File: config.mk
export PLATFORM = ihp-sg13g2
export DESIGN_NAME = rd_capture
export DESIGN_NICKNAME = d
export VERILOG_FILES = /design/src/rtl/rd_capture.sv
export SDC_FILE = /design/constraint.sdc
export NUM_CORES = 1
export LEC_CHECK = 0
export BUFFER_PORTS_ARGS = -buffer_cell sg13g2_buf_2
export CORE_ASPECT_RATIO = 0.5
export CORE_MARGIN = 25
export CORE_UTILIZATION = 47
export CTS_CLUSTER_SIZE = 5
export DETAILED_ROUTE_END_ITERATION = 16
export GPL_TIMING_DRIVEN = 0
export HOLD_SLACK_MARGIN = 0.02
export PLACE_DENSITY = 0.81
export SLEW_MARGIN = 20
export SYNTH_ARGS = -nofsm -noshare
export SYNTH_HDL_FRONTEND = slang
export SYNTH_SLANG_ARGS = --single-unit
File: constraint.sdc
create_clock -name clk -period 2.65 [get_ports clk]
set_input_delay 0.3975 -clock clk [delete_from_list [all_inputs] [get_ports clk]]
set_output_delay 0.3975 -clock clk [all_outputs]
set_load 0.02 [all_outputs]
File: src/rtl/rd_capture.sv
// -----------------------------------------------------------------------------
// rd_capture
//   Read-data capture stage behind the read-strobe controller. Every rd strobe
//   samples rdata into a small FIFO; words leave through a valid/ready
//   handshake. If the FIFO cannot take a word, ws is raised for one cycle so
//   the controller re-issues the read, and a saturating retry counter counts
//   the refusal.
//
//   Optional feature macro: RD_CAPTURE_PARITY_EN
//     Adds rpar/perr. Every accepted word with odd parity over {rdata, rpar}
//     sets the sticky perr flag. Without the macro there are no parity ports
//     and no parity logic.
//
// Ports
//   clk        in   system clock, rising edge
//   rst_n      in   asynchronous active-low reset
//   rd         in   read strobe, rdata valid this cycle
//   rdata      in   [DW-1:0] memory read data
//   ws         out  registered wait/retry to the controller
//   out_valid  out  FIFO head valid
//   out_data   out  [DW-1:0] FIFO head word
//   out_ready  in   consumer accepts head
//   count      out  [CW-1:0] occupancy, 0..DEPTH
//   rpar       in   even-parity bit for rdata   (RD_CAPTURE_PARITY_EN only)
//   perr       out  sticky parity error         (RD_CAPTURE_PARITY_EN only)
//   retries    out  [7:0] saturating count of refused strobes
// -----------------------------------------------------------------------------
module rd_capture #(
   parameter int DW    = 8,
   parameter int DEPTH = 4,
   parameter int CW    = $clog2(DEPTH) + 1
) (
   input  logic          clk,
   input  logic          rst_n,
   input  logic          rd,
   input  logic [DW-1:0] rdata,
   output logic          ws,
   output logic          out_valid,
   output logic [DW-1:0] out_data,
   input  logic          out_ready,
   output logic [CW-1:0] count,
`ifdef RD_CAPTURE_PARITY_EN
   input  logic          rpar,
   output logic          perr,
`endif
   output logic [7:0]    retries
);

   localparam int AW = $clog2(DEPTH);

   logic [DW-1:0] mem [DEPTH];
   logic [AW-1:0] wr_ptr;
   logic [AW-1:0] rd_ptr;
   logic          pop;
   logic          accept;

   // count alone distinguishes full from empty; the pointers are equal in both.
   assign out_valid = (count != '0);
   assign out_data  = mem[rd_ptr];
   assign pop       = out_valid && out_ready;
   // A full FIFO still accepts when the head leaves on the same edge.
   assign accept    = rd && ((count < CW'(DEPTH)) || pop);

   // Storage and pointers. Pointers wrap naturally because DEPTH is 2**AW.
   always_ff @(posedge clk or negedge rst_n) begin
      if (!rst_n) begin
         // NOTE: storage is a flop array, not a RAM macro, so clearing it in
         // reset is cheap and keeps out_data at a defined 0 after reset.
         for (int i = 0; i < DEPTH; i++) mem[i] <= '0;
         wr_ptr <= '0;
         rd_ptr <= '0;
      end else begin
         // NOTE: non-blocking assignments so every register here samples the
         // pre-edge values of pop/accept, independent of statement order.
         if (accept) begin
            mem[wr_ptr] <= rdata;
            wr_ptr      <= wr_ptr + 1'b1;
         end
         if (pop) rd_ptr <= rd_ptr + 1'b1;
      end
   end

   // Occupancy: simultaneous push and pop leaves it unchanged.
   always_ff @(posedge clk or negedge rst_n) begin
      if (!rst_n) begin
         count <= '0;
      end else begin
         case ({accept, pop})
            2'b10:   count <= count + 1'b1;
            2'b01:   count <= count - 1'b1;
            default: count <= count;
         endcase
      end
   end

   // Refusal handling: ws is a one-cycle pulse per refused strobe.
   always_ff @(posedge clk or negedge rst_n) begin
      if (!rst_n) begin
         ws      <= 1'b0;
         retries <= '0;
      end else begin
         ws <= rd && !accept;
         if (rd && !accept && (retries != 8'hFF)) retries <= retries + 1'b1;
      end
   end

`ifdef RD_CAPTURE_PARITY_EN
   // Only accepted words are checked; the word is stored regardless.
   always_ff @(posedge clk or negedge rst_n) begin
      if (!rst_n) begin
         perr <= 1'b0;
      end else if (accept && (^{rdata, rpar})) begin
         perr <= 1'b1;
      end
   end
`endif

endmodule

File: ihp-sg13g2_excerpts/config.mk
# Excerpt of ihp-sg13g2/config.mk
# A value set with ?= is a default, which the design's own settings replace.
export DONT_USE_CELLS += \
sg13g2_lgcp_1 \
sg13g2_sighold \
sg13g2_slgcp_1 \
sg13g2_dfrbp_2
export MIN_ROUTING_LAYER    ?= Metal2
export MAX_ROUTING_LAYER    ?= Metal5
File: ihp-sg13g2_excerpts/tech.lef
# Excerpt of ihp-sg13g2/lef/sg13g2_tech.lef
LAYER Metal1
  TYPE ROUTING ;
  DIRECTION HORIZONTAL ;
  PITCH 0.42 ;
  WIDTH 0.16 ;
END Metal1
LAYER Metal2
  TYPE ROUTING ;
  DIRECTION VERTICAL ;
  PITCH 0.48 ;
  WIDTH 0.20 ;
END Metal2
LAYER Metal3
  TYPE ROUTING ;
  DIRECTION HORIZONTAL ;
  PITCH 0.42 ;
  WIDTH 0.20 ;
END Metal3
LAYER Metal4
  TYPE ROUTING ;
  DIRECTION VERTICAL ;
  PITCH 0.48 ;
  WIDTH 0.20 ;
END Metal4
LAYER Metal5
  TYPE ROUTING ;
  DIRECTION HORIZONTAL ;
  PITCH 0.42 ;
  WIDTH 0.20 ;
END Metal5
# Excerpt of ihp-sg13g2/lef/sg13g2_stdcell.lef
SITE CoreSite
  CLASS CORE ;
  SIZE 0.48 BY 3.78 ;
END CoreSite
File: ihp-sg13g2_excerpts/setRC.tcl
# Excerpt of ihp-sg13g2/setRC.tcl
# kohm/um and pF/um, for estimates until the routed wires are extracted.
set_layer_rc -layer Metal2 -resistance 2.53519E-03 -capacitance 1.69121E-04
set_layer_rc -layer Metal3 -resistance 1.54329E-03 -capacitance 1.82832E-04
set_layer_rc -layer Metal4 -resistance 6.31424E-04 -capacitance 1.66454E-04
set_layer_rc -layer Metal5 -resistance 6.84051E-04 -capacitance 8.57431E-05
set_wire_rc -signal -resistance 2.07259E-03 -capacitance 1.73072E-04
set_wire_rc -clock -resistance 2.48603E-03 -capacitance 1.44812E-04
File: ihp-sg13g2_excerpts/cells.lib
/* Excerpt of the cell library that the flow read, with its values unchanged. Cells: for some kinds
   of gate, the type with the most total area after synthesis (run 1). Some cells of the worst setup
   path after synthesis (run 1) are included. Delay tables are given for some arcs of that path, cut
   to the rows and columns near its slews and loads. Where several tables fit an arc's edges, the
   slowest sets its delay; tables that set no delay on this path are left out. Other cells,
   attributes and tables are omitted. */
/* ihp-sg13g2/lib/sg13g2_stdcell_typ_1p20V_25C.lib */
library (sg13g2_stdcell_typ_1p20V_25C) {
  delay_model : table_lookup;
  capacitive_load_unit (1,pf);
  leakage_power_unit : "1pW";
  time_unit : "1ns";
  voltage_unit : "1V";
  nom_temperature : 25;
  nom_voltage : 1.2;
  operating_conditions (sg13g2_stdcell_typ_1p20V_25C) {
    process : 1;
    temperature : 25;
    voltage : 1.2;
  }
  lu_table_template (TIMING_DELAY_7x7ds1) {
    variable_1 : input_net_transition;
    variable_2 : total_output_net_capacitance;
  }
  cell (sg13g2_a21oi_1) {
    area : 9.072;
    cell_leakage_power : 114.477;
    pin (Y) {
      direction : "output";
      function : "!((A1*A2)+B1)";
    }
    pin (A1) {
      direction : "input";
      capacitance : 0.00301392;
    }
    pin (A2) {
      direction : "input";
      capacitance : 0.00304949;
    }
    pin (B1) {
      direction : "input";
      capacitance : 0.00287829;
    }
  }
  cell (sg13g2_buf_2) {
    area : 9.072;
    pin (X) {
      direction : "output";
      function : "A";
      timing () {
        related_pin : "A";
        timing_sense : positive_unate;
        timing_type : combinational;
        cell_rise (TIMING_DELAY_7x7ds1) {
          index_1 ("0.0186, 0.0966");
          index_2 ("0.001, 0.0468");
          values ( \
            "0.0560683, 0.126202", \
            "0.0935084, 0.164723" \
          );
        }
      }
    }
    pin (A) {
      direction : "input";
      capacitance : 0.00261926;
    }
  }
  cell (sg13g2_dfrbpq_1) {
    area : 48.9888;
    cell_leakage_power : 510.516;
    pin (Q) {
      direction : "output";
      function : "IQ";
    }
    pin (CLK) {
      direction : "input";
      capacitance : 0.00276968;
    }
    pin (D) {
      direction : "input";
      capacitance : 0.00141962;
    }
    pin (RESET_B) {
      direction : "input";
      capacitance : 0.00508666;
    }
    ff (IQ,IQN) {
      clear : "RESET_B'";
      clocked_on : "CLK";
      next_state : "D";
    }
  }
  cell (sg13g2_mux2_1) {
    area : 18.144;
    cell_leakage_power : 246.339;
    pin (X) {
      direction : "output";
      function : "(!S*A0)+(S*A1)";
      timing () {
        related_pin : "S";
        timing_sense : negative_unate;
        timing_type : combinational;
        when : "(A0 * !A1)";
        cell_fall (TIMING_DELAY_7x7ds1) {
          index_1 ("0.0966, 0.174, 0.3294");
          index_2 ("0.001, 0.0234");
          values ( \
            "0.171992, 0.237997", \
            "0.193266, 0.259153", \
            "0.223782, 0.289763" \
          );
        }
      }
    }
    pin (A0) {
      direction : "input";
      capacitance : 0.00278055;
    }
    pin (A1) {
      direction : "input";
      capacitance : 0.00288461;
    }
    pin (S) {
      direction : "input";
      capacitance : 0.00505031;
    }
  }
  cell (sg13g2_nand2_2) {
    area : 10.8864;
    pin (Y) {
      direction : "output";
      function : "!(A*B)";
      timing () {
        related_pin : "A";
        timing_sense : negative_unate;
        timing_type : combinational;
        cell_fall (TIMING_DELAY_7x7ds1) {
          index_1 ("0.0186, 0.0966");
          index_2 ("0.001, 0.0468, 0.078");
          values ( \
            "0.027759, 0.128487, 0.194985", \
            "0.0486642, 0.169885, 0.237191" \
          );
        }
      }
    }
    pin (A) {
      direction : "input";
      capacitance : 0.00559162;
    }
    pin (B) {
      direction : "input";
      capacitance : 0.00571313;
    }
  }
  cell (sg13g2_nor3_2) {
    area : 16.3296;
    pin (Y) {
      direction : "output";
      function : "!(A+B+C)";
      timing () {
        related_pin : "C";
        timing_sense : negative_unate;
        timing_type : combinational;
        cell_rise (TIMING_DELAY_7x7ds1) {
          index_1 ("0.0186, 0.0966");
          index_2 ("0.001, 0.0468");
          values ( \
            "0.0462979, 0.253526", \
            "0.0695274, 0.282839" \
          );
        }
      }
    }
    pin (A) {
      direction : "input";
      capacitance : 0.00575969;
    }
    pin (B) {
      direction : "input";
      capacitance : 0.0057518;
    }
    pin (C) {
      direction : "input";
      capacitance : 0.00557185;
    }
  }
}
# == Use of the excerpt's cells after synthesis (run 1) ==
# synth_cell_usage
cell_type,n,area_um2
dfrbpq_1,48,2351.5
mux2_1,34,616.9
a21oi_1,11,99.8
buf_2,2,18.1
nor3_2,1,16.3
nand2_2,1,10.9
other types (23),62,820.0
total,159,3933.5

# == Slew, load and delay along the worst setup path after synthesis (run 1) ==
# No wires, ideal clock.
# synth_launch
path_type,input to register
port_arrival_ns,0.3975
# synth_arcs
cell_type,arc,edges,input_transition_ns,fanout,output_load_pF,arc_delay_ns
buf_2,A->X,rise->rise,0.0000,10,0.0322,0.0947
nand2_2,A->Y,rise->fall,0.0753,2,0.0105,0.0668
nor3_2,C->Y,fall->rise,0.0526,8,0.0408,0.2387
mux2_1,S->X,rise->fall,0.2858,1,0.0014,0.2165
# synth_path_end
t_arrival_ns,1.0142
required_ns,2.5284
path_slack_ns,1.5141

==> PnR_summary.wiki, run 1 <==
{| class="wikitable"
! Metric !! Value
|-
| Outcome || completed
|-
| RSZ-0062 raised after global routing || no
|-
| H-tree depth reported by CTS || 3
|-
| Critical Path RT || 2.25 ns
|-
| Post-CTS Setup Bufs || 0
|-
| Hold Crit Class || reg2reg
|-
| Pin count of the biggest net entering global routing || 9
|-
| Max Fclk || 603 MHz
|-
| Setup slack on the worst flop-to-flop path || 1.43 ns
|-
| Max-slew violation count || 0
|-
| Via count of the first global-routing pass || 1501
|-
| Cell count after synthesis || 159
|-
| TritonCTS clock tree || done
|-
| Filler instances || 388
|-
| Pre-CTS worst setup slack || 1.23 ns
|-
| Reg-to-reg endpoint || retries[6]
|-
| Crit-path leading delay family || buffers and inverters
|-
| Final setup vio count || 0
|-
| Worst slew margin relative to its limit || 0.836
|-
| Metal4 wire len || 35 um
|-
| Number of inserted diodes || 0
|-
| Power per unit of standard cell area || 608 nW/um2
|-
| Number of endpoints with negative hold slack in the final report || 0
|-
| Root buffer cell || sg13g2_buf_4
|-
| Number of nets in the layout || 227
|-
| Worst path cell trace || buf_2 -> buf_1 -> mux4_1 -> buf_2
|-
| Dpl cell area || 4320 um2
|-
| Number of buffer and inverter instances along the worst setup path || 3
|-
| Metal3 global-route usage || 0.0669
|-
| Resized Gates After CTS || 0
|-
| Total clock sinks || 48
|-
| Total power consumption of the routed design || 2710 uW
|-
| Crit Path Category || reg2out
|-
| Fraction of final layout cells with drive strength greater than 1 || 0.225
|-
| Dpl cells || 204
|-
| Capturing instance or port of the critical path || out_data[6]
|-
| Routed Metal2 length || 3.88 mm
|-
| Pins over their fanout limit || 0
|-
| Metal3 WL || 2.63 mm
|-
| Count of different cell masters after synthesis || 29
|-
| Post-route DRC || 0
|-
| Placeable core area || 7780 um2
|-
| Horizontal die dimension || 179 um
|-
| Die Outline Area || 20600 um2
|-
| Overflow left after global routing || 0
|-
| DP HPWL || 5.11 mm
|-
| Starting density of the core || 0.506
|-
| Tap cell count || 0
|-
| Area Overhead vs Synth || 13.1%
|-
| Worst setup path start || rd_ptr[0]
|-
| Number of standard cells in the final layout excluding fillers || 213
|-
| Worst-Skew Late Latency || 0.22 ns
|-
| Antenna violations before repair || 0
|-
| Clock Tree Buf Depth || 2
|-
| Number of nets produced by synthesis || 171
|-
| Overall routing resource usage || 0.0465
|-
| Register clock-pin slew on the reported worst setup and hold paths || 0.04 ns
|-
| First-pass iteration count of the detailed router || 4
|-
| Vertical die dimension || 115 um
|-
| Synth Cell Area || 3930 um2
|-
| Measured slew at the worst slew-check pin || 0.412 ns
|-
| Startpoint of the most critical register-to-register path || count[2]
|-
| Master of the slowest instance on the critical path || sg13g2_buf_1
|-
| Final worst setup slack || 0.993 ns
|-
| Post-synthesis area per instance || 24.7 um2
|-
| Total number of cells along the worst setup path || 4
|-
| First-pass GRT wire length || 10.3 mm
|-
| Syn. warnings || 1
|-
| Worst VDD drop || 3.86 mV
|-
| Largest clock skew in the final design || 0.00329 ns
|-
| Wire per inst || 30.9 um
|-
| Total number of vias || 1425
|-
| Number of violations reported at the end of detailed-routing iteration 0 || 80
|-
| CTS Buf Count || 9
|-
| Boundary Pins || 33
|-
| Critical path arrival || 1.26 ns
|-
| Register bit count reported by yosys || 48
|-
| Post-route cell area || 4450 um2
|-
| Metal4 layer usage reported by global route || 0
|-
| ANT nets after route || 0
|-
| Total negative setup slack || 0 ns
|-
| Avg Vias per Cell || 6.69
|-
| Total leakage power || 0.237 uW
|-
| Time the final worst path needs with I/O delays and setup || 1.66 ns
|-
| Number of cells on the worst reg-to-reg path || 5
|-
| Metal2 demand-to-capacity share in global routing || 0.127
|-
| Min-delay src || mem[5]
|-
| Final Routed Wirelength || 6.58 mm
|-
| Setup crit start kind || register
|-
| Most Crowded Layer GR || Metal2
|-
| Critical Path Max Stage Delay || 0.33 ns
|-
| Critical path fanouts, max || 8
|-
| Max_cap viols || 0
|-
| Crit path capture type || output pin
|-
| Sequential fraction of the synthesis area || 0.598
|-
| Standard-cell row count || 16
|-
| Main synth FF type || sg13g2_dfrbpq_1
|-
| Number of port buffers || 32
|-
| Routability congestion estimate from global placement || 0.461
|-
| Cts hold-fix bufs || 0
|-
| Period Utilization, post-route || 0.625
|-
| Most common cell on crit path || sg13g2_buf_2
|}
## sequential cells by signal, summed over array words and instances (netlist names)
| signal | count |
|---|---|
| count | 3 |
| mem | 32 |
| rd_ptr | 2 |
| retries | 8 |
| wr_ptr | 2 |
| ws | 1 |
## worst min path at each step
stage	end	slack, ns	depth (start not counted)
final	mem[5]	0.32	1
after floorplan	mem[24]	0.30	1
after detailed placement	mem[17]	0.31	1
after CTS	mem[5]	0.32	1
after global placement	retries[5]	0.30	2
after global routing	mem[5]	0.34	1
## routing by layer
layer | share of wire | up-vias
Metal2 | 0.59 | 673
Metal1 | - | 733
Metal5 | 0.0044 | -
Metal3 | 0.40 | 16
Metal4 | 0.0053 | 3
## metrics by stage
stage          hold WS, ns  utilization
6_report             0.320        0.572
5_1_grt              0.337        0.572
4_1_cts              0.324        0.572
3_5_place_dp         0.311        0.555
3_3_place_gp         0.299        0.543
2_1_floorplan        0.299            -
## final cells by class
type | instances | area (um2) | share of cell area
Sequential cell | 48 | 2350 | 0.529
Multi-Input combinational cell | 98 | 1490 | 0.335
Timing Repair Buffer | 45 | 385 | 0.0865
Clock buffer | 9 | 131 | 0.0294
Buffer | 6 | 54.4 | 0.0122
Inverter | 7 | 38.1 | 0.00856
## report_power, final
group          total [uW]  switching (uW)  internal (uW)
clock network         269             144            125
logic                 851             391            461
registers            1580             143           1440
total                2710             678           2030
## kinds of logic after synthesis
group	synth area share
xor gates and xnor gates	0.0148
and+or+nand+nor	0.0849
DFF	0.598
buffers and inverters	0.0235
AOI/OAI and AO/OA	0.0447
muxes	0.234
## cells in the mapped netlist, types with 2 or more instances
cell	instances	area (um2)
sg13g2_a21oi_1	11	99.8
sg13g2_a22oi_1	2	21.7
sg13g2_and4_1	2	29.0
sg13g2_buf_1	3	21.8
sg13g2_buf_2	2	18.1
sg13g2_dfrbpq_1	48	2350
sg13g2_inv_1	7	38.1
sg13g2_mux2_1	34	617
sg13g2_mux4_1	8	305
sg13g2_nand2_1	3	21.8
sg13g2_nand2b_1	2	18.1
sg13g2_nand3_1	2	18.1
sg13g2_nand4_1	3	32.7
sg13g2_nor2_1	5	36.3
sg13g2_nor2b_1	2	18.1
sg13g2_nor3_1	5	45.4
sg13g2_o21ai_1	3	27.2
sg13g2_or2_1	3	27.2
sg13g2_xnor2_1	4	58.1
## placed cells by master, fill, tap and decap left out, drive strengths merged
master and instances:
nand3b 1, dfrbpq 48, nand2b 3, and2 1, nor2 6, buf 60, nor3 6, inv 7
nand4 3, a221oi 1, a21oi 11, nand2 4, a22oi 2, a21o 1, xnor2 4, nand3 2
mux2 34, and3 1, nor2b 2, or2 3, mux4 8, o21ai 3, and4 2
(Power assumes the default switching activity.)
==> inputs of run 2 (changes only) <==
--- a/config.mk
+++ b/config.mk
@@ -13,7 +13,7 @@
 export DETAILED_ROUTE_END_ITERATION = 16
 export GPL_TIMING_DRIVEN = 0
 export HOLD_SLACK_MARGIN = 0.02
-export PLACE_DENSITY = 0.81
+export PLACE_DENSITY = 0.84
 export SLEW_MARGIN = 20
 export SYNTH_ARGS = -nofsm -noshare
 export SYNTH_HDL_FRONTEND = slang
==> constraint.sdc (replaced) <==
create_clock -name clk -period 1.5 [get_ports clk]
set_input_delay 0.225 -clock clk [delete_from_list [all_inputs] [get_ports clk]]
set_output_delay 0.225 -clock clk [all_outputs]
set_load 0.02 [all_outputs]
==> run 2 against run 1 <==
  * First-iteration DRC count grew 76%
  * Utilization is essentially flat
  * Clock skew grew 0.00050 ns
  * Sequential share of layout area is essentially flat
  * Critical path type unchanged
  * Highest routed layer unchanged
  * Worst setup slack lost 0.82 ns
  * Total power grew 76%
  * Sequential cell count is the same
  * Cell area is essentially flat
  * Largest power group unchanged
  * Worst hold slack lost 0.11 ns
  * Register-to-register slack lost 1.2 ns
  * Sequential power grew 77%
==> PnR_summary.wiki, run 2 (synthesis results as in run 1) <==
{| class="wikitable"
! Metric !! Value
|-
| Outcome || completed
|-
| Final setup vio count || 0
|-
| First-pass GRT wire length || 10.4 mm
|-
| Resized Gates After CTS || 0
|-
| Critical Path RT || 1.27 ns
|-
| Number of inserted diodes || 0
|-
| Area Overhead vs Synth || 13.1%
|-
| Crit path capture type || output pin
|-
| Total number of vias || 1450
|-
| Master of the slowest instance on the critical path || sg13g2_mux4_1
|-
| Post-route cell area || 4450 um2
|-
| Final worst setup slack || 0.171 ns
|-
| Starting density of the core || 0.506
|-
| Measured slew at the worst slew-check pin || 0.436 ns
|-
| Largest clock skew in the final design || 0.00379 ns
|-
| Worst slew margin relative to its limit || 0.826
|-
| ANT nets after route || 0
|-
| Hold Crit Class || in2reg
|-
| Worst path cell trace || buf_2 -> buf_2 -> mux4_1 -> buf_2
|-
| RSZ-0062 raised after global routing || no
|-
| Routed Metal2 length || 3.69 mm
|-
| Placeable core area || 7780 um2
|-
| Routability congestion estimate from global placement || 0.477
|-
| Post-route DRC || 0
|-
| Max Fclk || 753 MHz
|-
| Worst VDD drop || 4.86 mV
|-
| Multi-input gate area || 1490 um2
|-
| Total leakage power || 0.238 uW
|-
| Most common cell after layout, fill and taps aside || sg13g2_dfrbpq_1
|-
| Avg Vias per Cell || 6.81
|-
| Area used by sequential logic in the layout || 2350 um2
|-
| Register with the most flip-flops || mem
|-
| Dpl cell area || 4320 um2
|-
| Total clock sinks || 48
|-
| Overflow left after global routing || 0
|-
| Number of violations reported at the end of detailed-routing iteration 0 || 141
|-
| Max_cap viols || 0
|-
| Critical path arrival || 1.10 ns
|-
| Pre-CTS worst setup slack || 0.159 ns
|-
| Overall routing resource usage || 0.0458
|-
| Critical Path Max Stage Delay || 0.27 ns
|-
| Number of endpoints with negative hold slack in the final report || 0
|-
| Total negative setup slack || 0 ns
|-
| Crit-path leading delay family || buffers and inverters
|-
| Register clock-pin slew on the reported worst setup and hold paths || 0.05 ns
|-
| Antenna violations before repair || 0
|-
| Metal4 wire len || 82 um
|-
| H-tree depth reported by CTS || 3
|-
| Pins over their fanout limit || 0
|-
| Registers with the most flip-flops || mem: 32 flops, retries: 8 flops, count: 3 flops
|-
| Most common cell on crit path || sg13g2_buf_2
|-
| Fraction of final layout cells with drive strength greater than 1 || 0.230
|-
| Number of buffer and inverter instances along the worst setup path || 3
|-
| TritonCTS clock tree || done
|-
| Worst-Skew Late Latency || 0.23 ns
|-
| Pin count of the biggest net entering global routing || 9
|-
| Number of nets in the layout || 227
|-
| Tap cell count || 0
|-
| Commonest cells after routing, fill and taps aside || 48 x sg13g2_dfrbpq_1, 35 x sg13g2_buf_2, 34 x sg13g2_mux2_1
|-
| CTS Buf Count || 9
|-
| Critical path fanouts, max || 8
|-
| Period Utilization, post-route || 0.886
|-
| Cts hold-fix bufs || 0
|-
| Power per unit of standard cell area || 1070 nW/um2
|-
| Clock Tree Buf Depth || 2
|-
| Max-slew violation count || 0
|-
| Root buffer cell || sg13g2_buf_4
|-
| Horizontal die dimension || 179 um
|-
| Standard-cell row count || 16
|-
| Wire per inst || 30.1 um
|-
| Via count of the first global-routing pass || 1549
|-
| Number of standard cells in the final layout excluding fillers || 213
|-
| Setup crit start kind || register
|-
| Boundary Pins || 33
|-
| Final Routed Wirelength || 6.41 mm
|-
| DP HPWL || 4.79 mm
|-
| Vertical die dimension || 115 um
|-
| Die Outline Area || 20600 um2
|-
| First-pass iteration count of the detailed router || 4
|-
| Post-CTS Setup Bufs || 0
|-
| Metal3 WL || 2.62 mm
|-
| Flip-flop count of the largest register after layout || 32
|-
| Number of port buffers || 32
|-
| Filler instances || 384
|-
| Crit Path Category || reg2out
|-
| Time the final worst path needs with I/O delays and setup || 1.33 ns
|-
| Dpl cells || 204
|}
==> run 2: area by class of cell <==
type                            instances  area share
Sequential cell                        48       0.528
Multi-Input combinational cell         98       0.335
Timing Repair Buffer                   45      0.0868
Clock buffer                            9      0.0294
Buffer                                  6      0.0122
Inverter                                7     0.00856
==> run 2: through the flow <==
stage	util	power [uW]	hold WS (ns)
floorplan	-	3790	0.299
global placement	0.543	4240	0.301
detailed placement	0.555	4330	0.308
CTS	0.572	4800	0.195
global route	0.572	5020	0.185
finish	0.572	4750	0.205
==> run 2: worst register-to-register path, delay by kind of cell (launching register included) <==
family / cells / stage delay, ns
buf+inv: 1 / 0.16
flops: 1 / 0.19
mux: 1 / 0.17
simple gates: 3 / 0.60
==> run 2: final timing paths <==
path,slack (ns),start,endpoint,cells past startpoint
max in group asynchronous,0.66,rst_n,mem[11],4
min in group asynchronous,0.43,rst_n,wr_ptr[0],3
worst max-delay path,0.17,rd_ptr[0],out_data[5],4
worst max register to register,0.27,count[2],retries[6],5
worst min-delay path,0.20,rdata[5],mem[5],2
worst min register to register,0.32,mem[20],mem[20],1
==> run 2: per-layer routing <==
| layer | up-vias | share of wire | track usage |
|---|---|---|---|
| Metal5 | - | 0.0019 | 0 |
| Metal1 | 737 | - | - |
| Metal4 | 2 | 0.013 | 0 |
| Metal2 | 685 | 0.58 | 0.124 |
| Metal3 | 26 | 0.41 | 0.0667 |
==> run 2: power breakdown <==
part	total (uW)	switching [uW]	internal (uW)
registers	2800	253	2550
clock network	482	261	220
logic	1470	656	813
total	4750	1170	3580
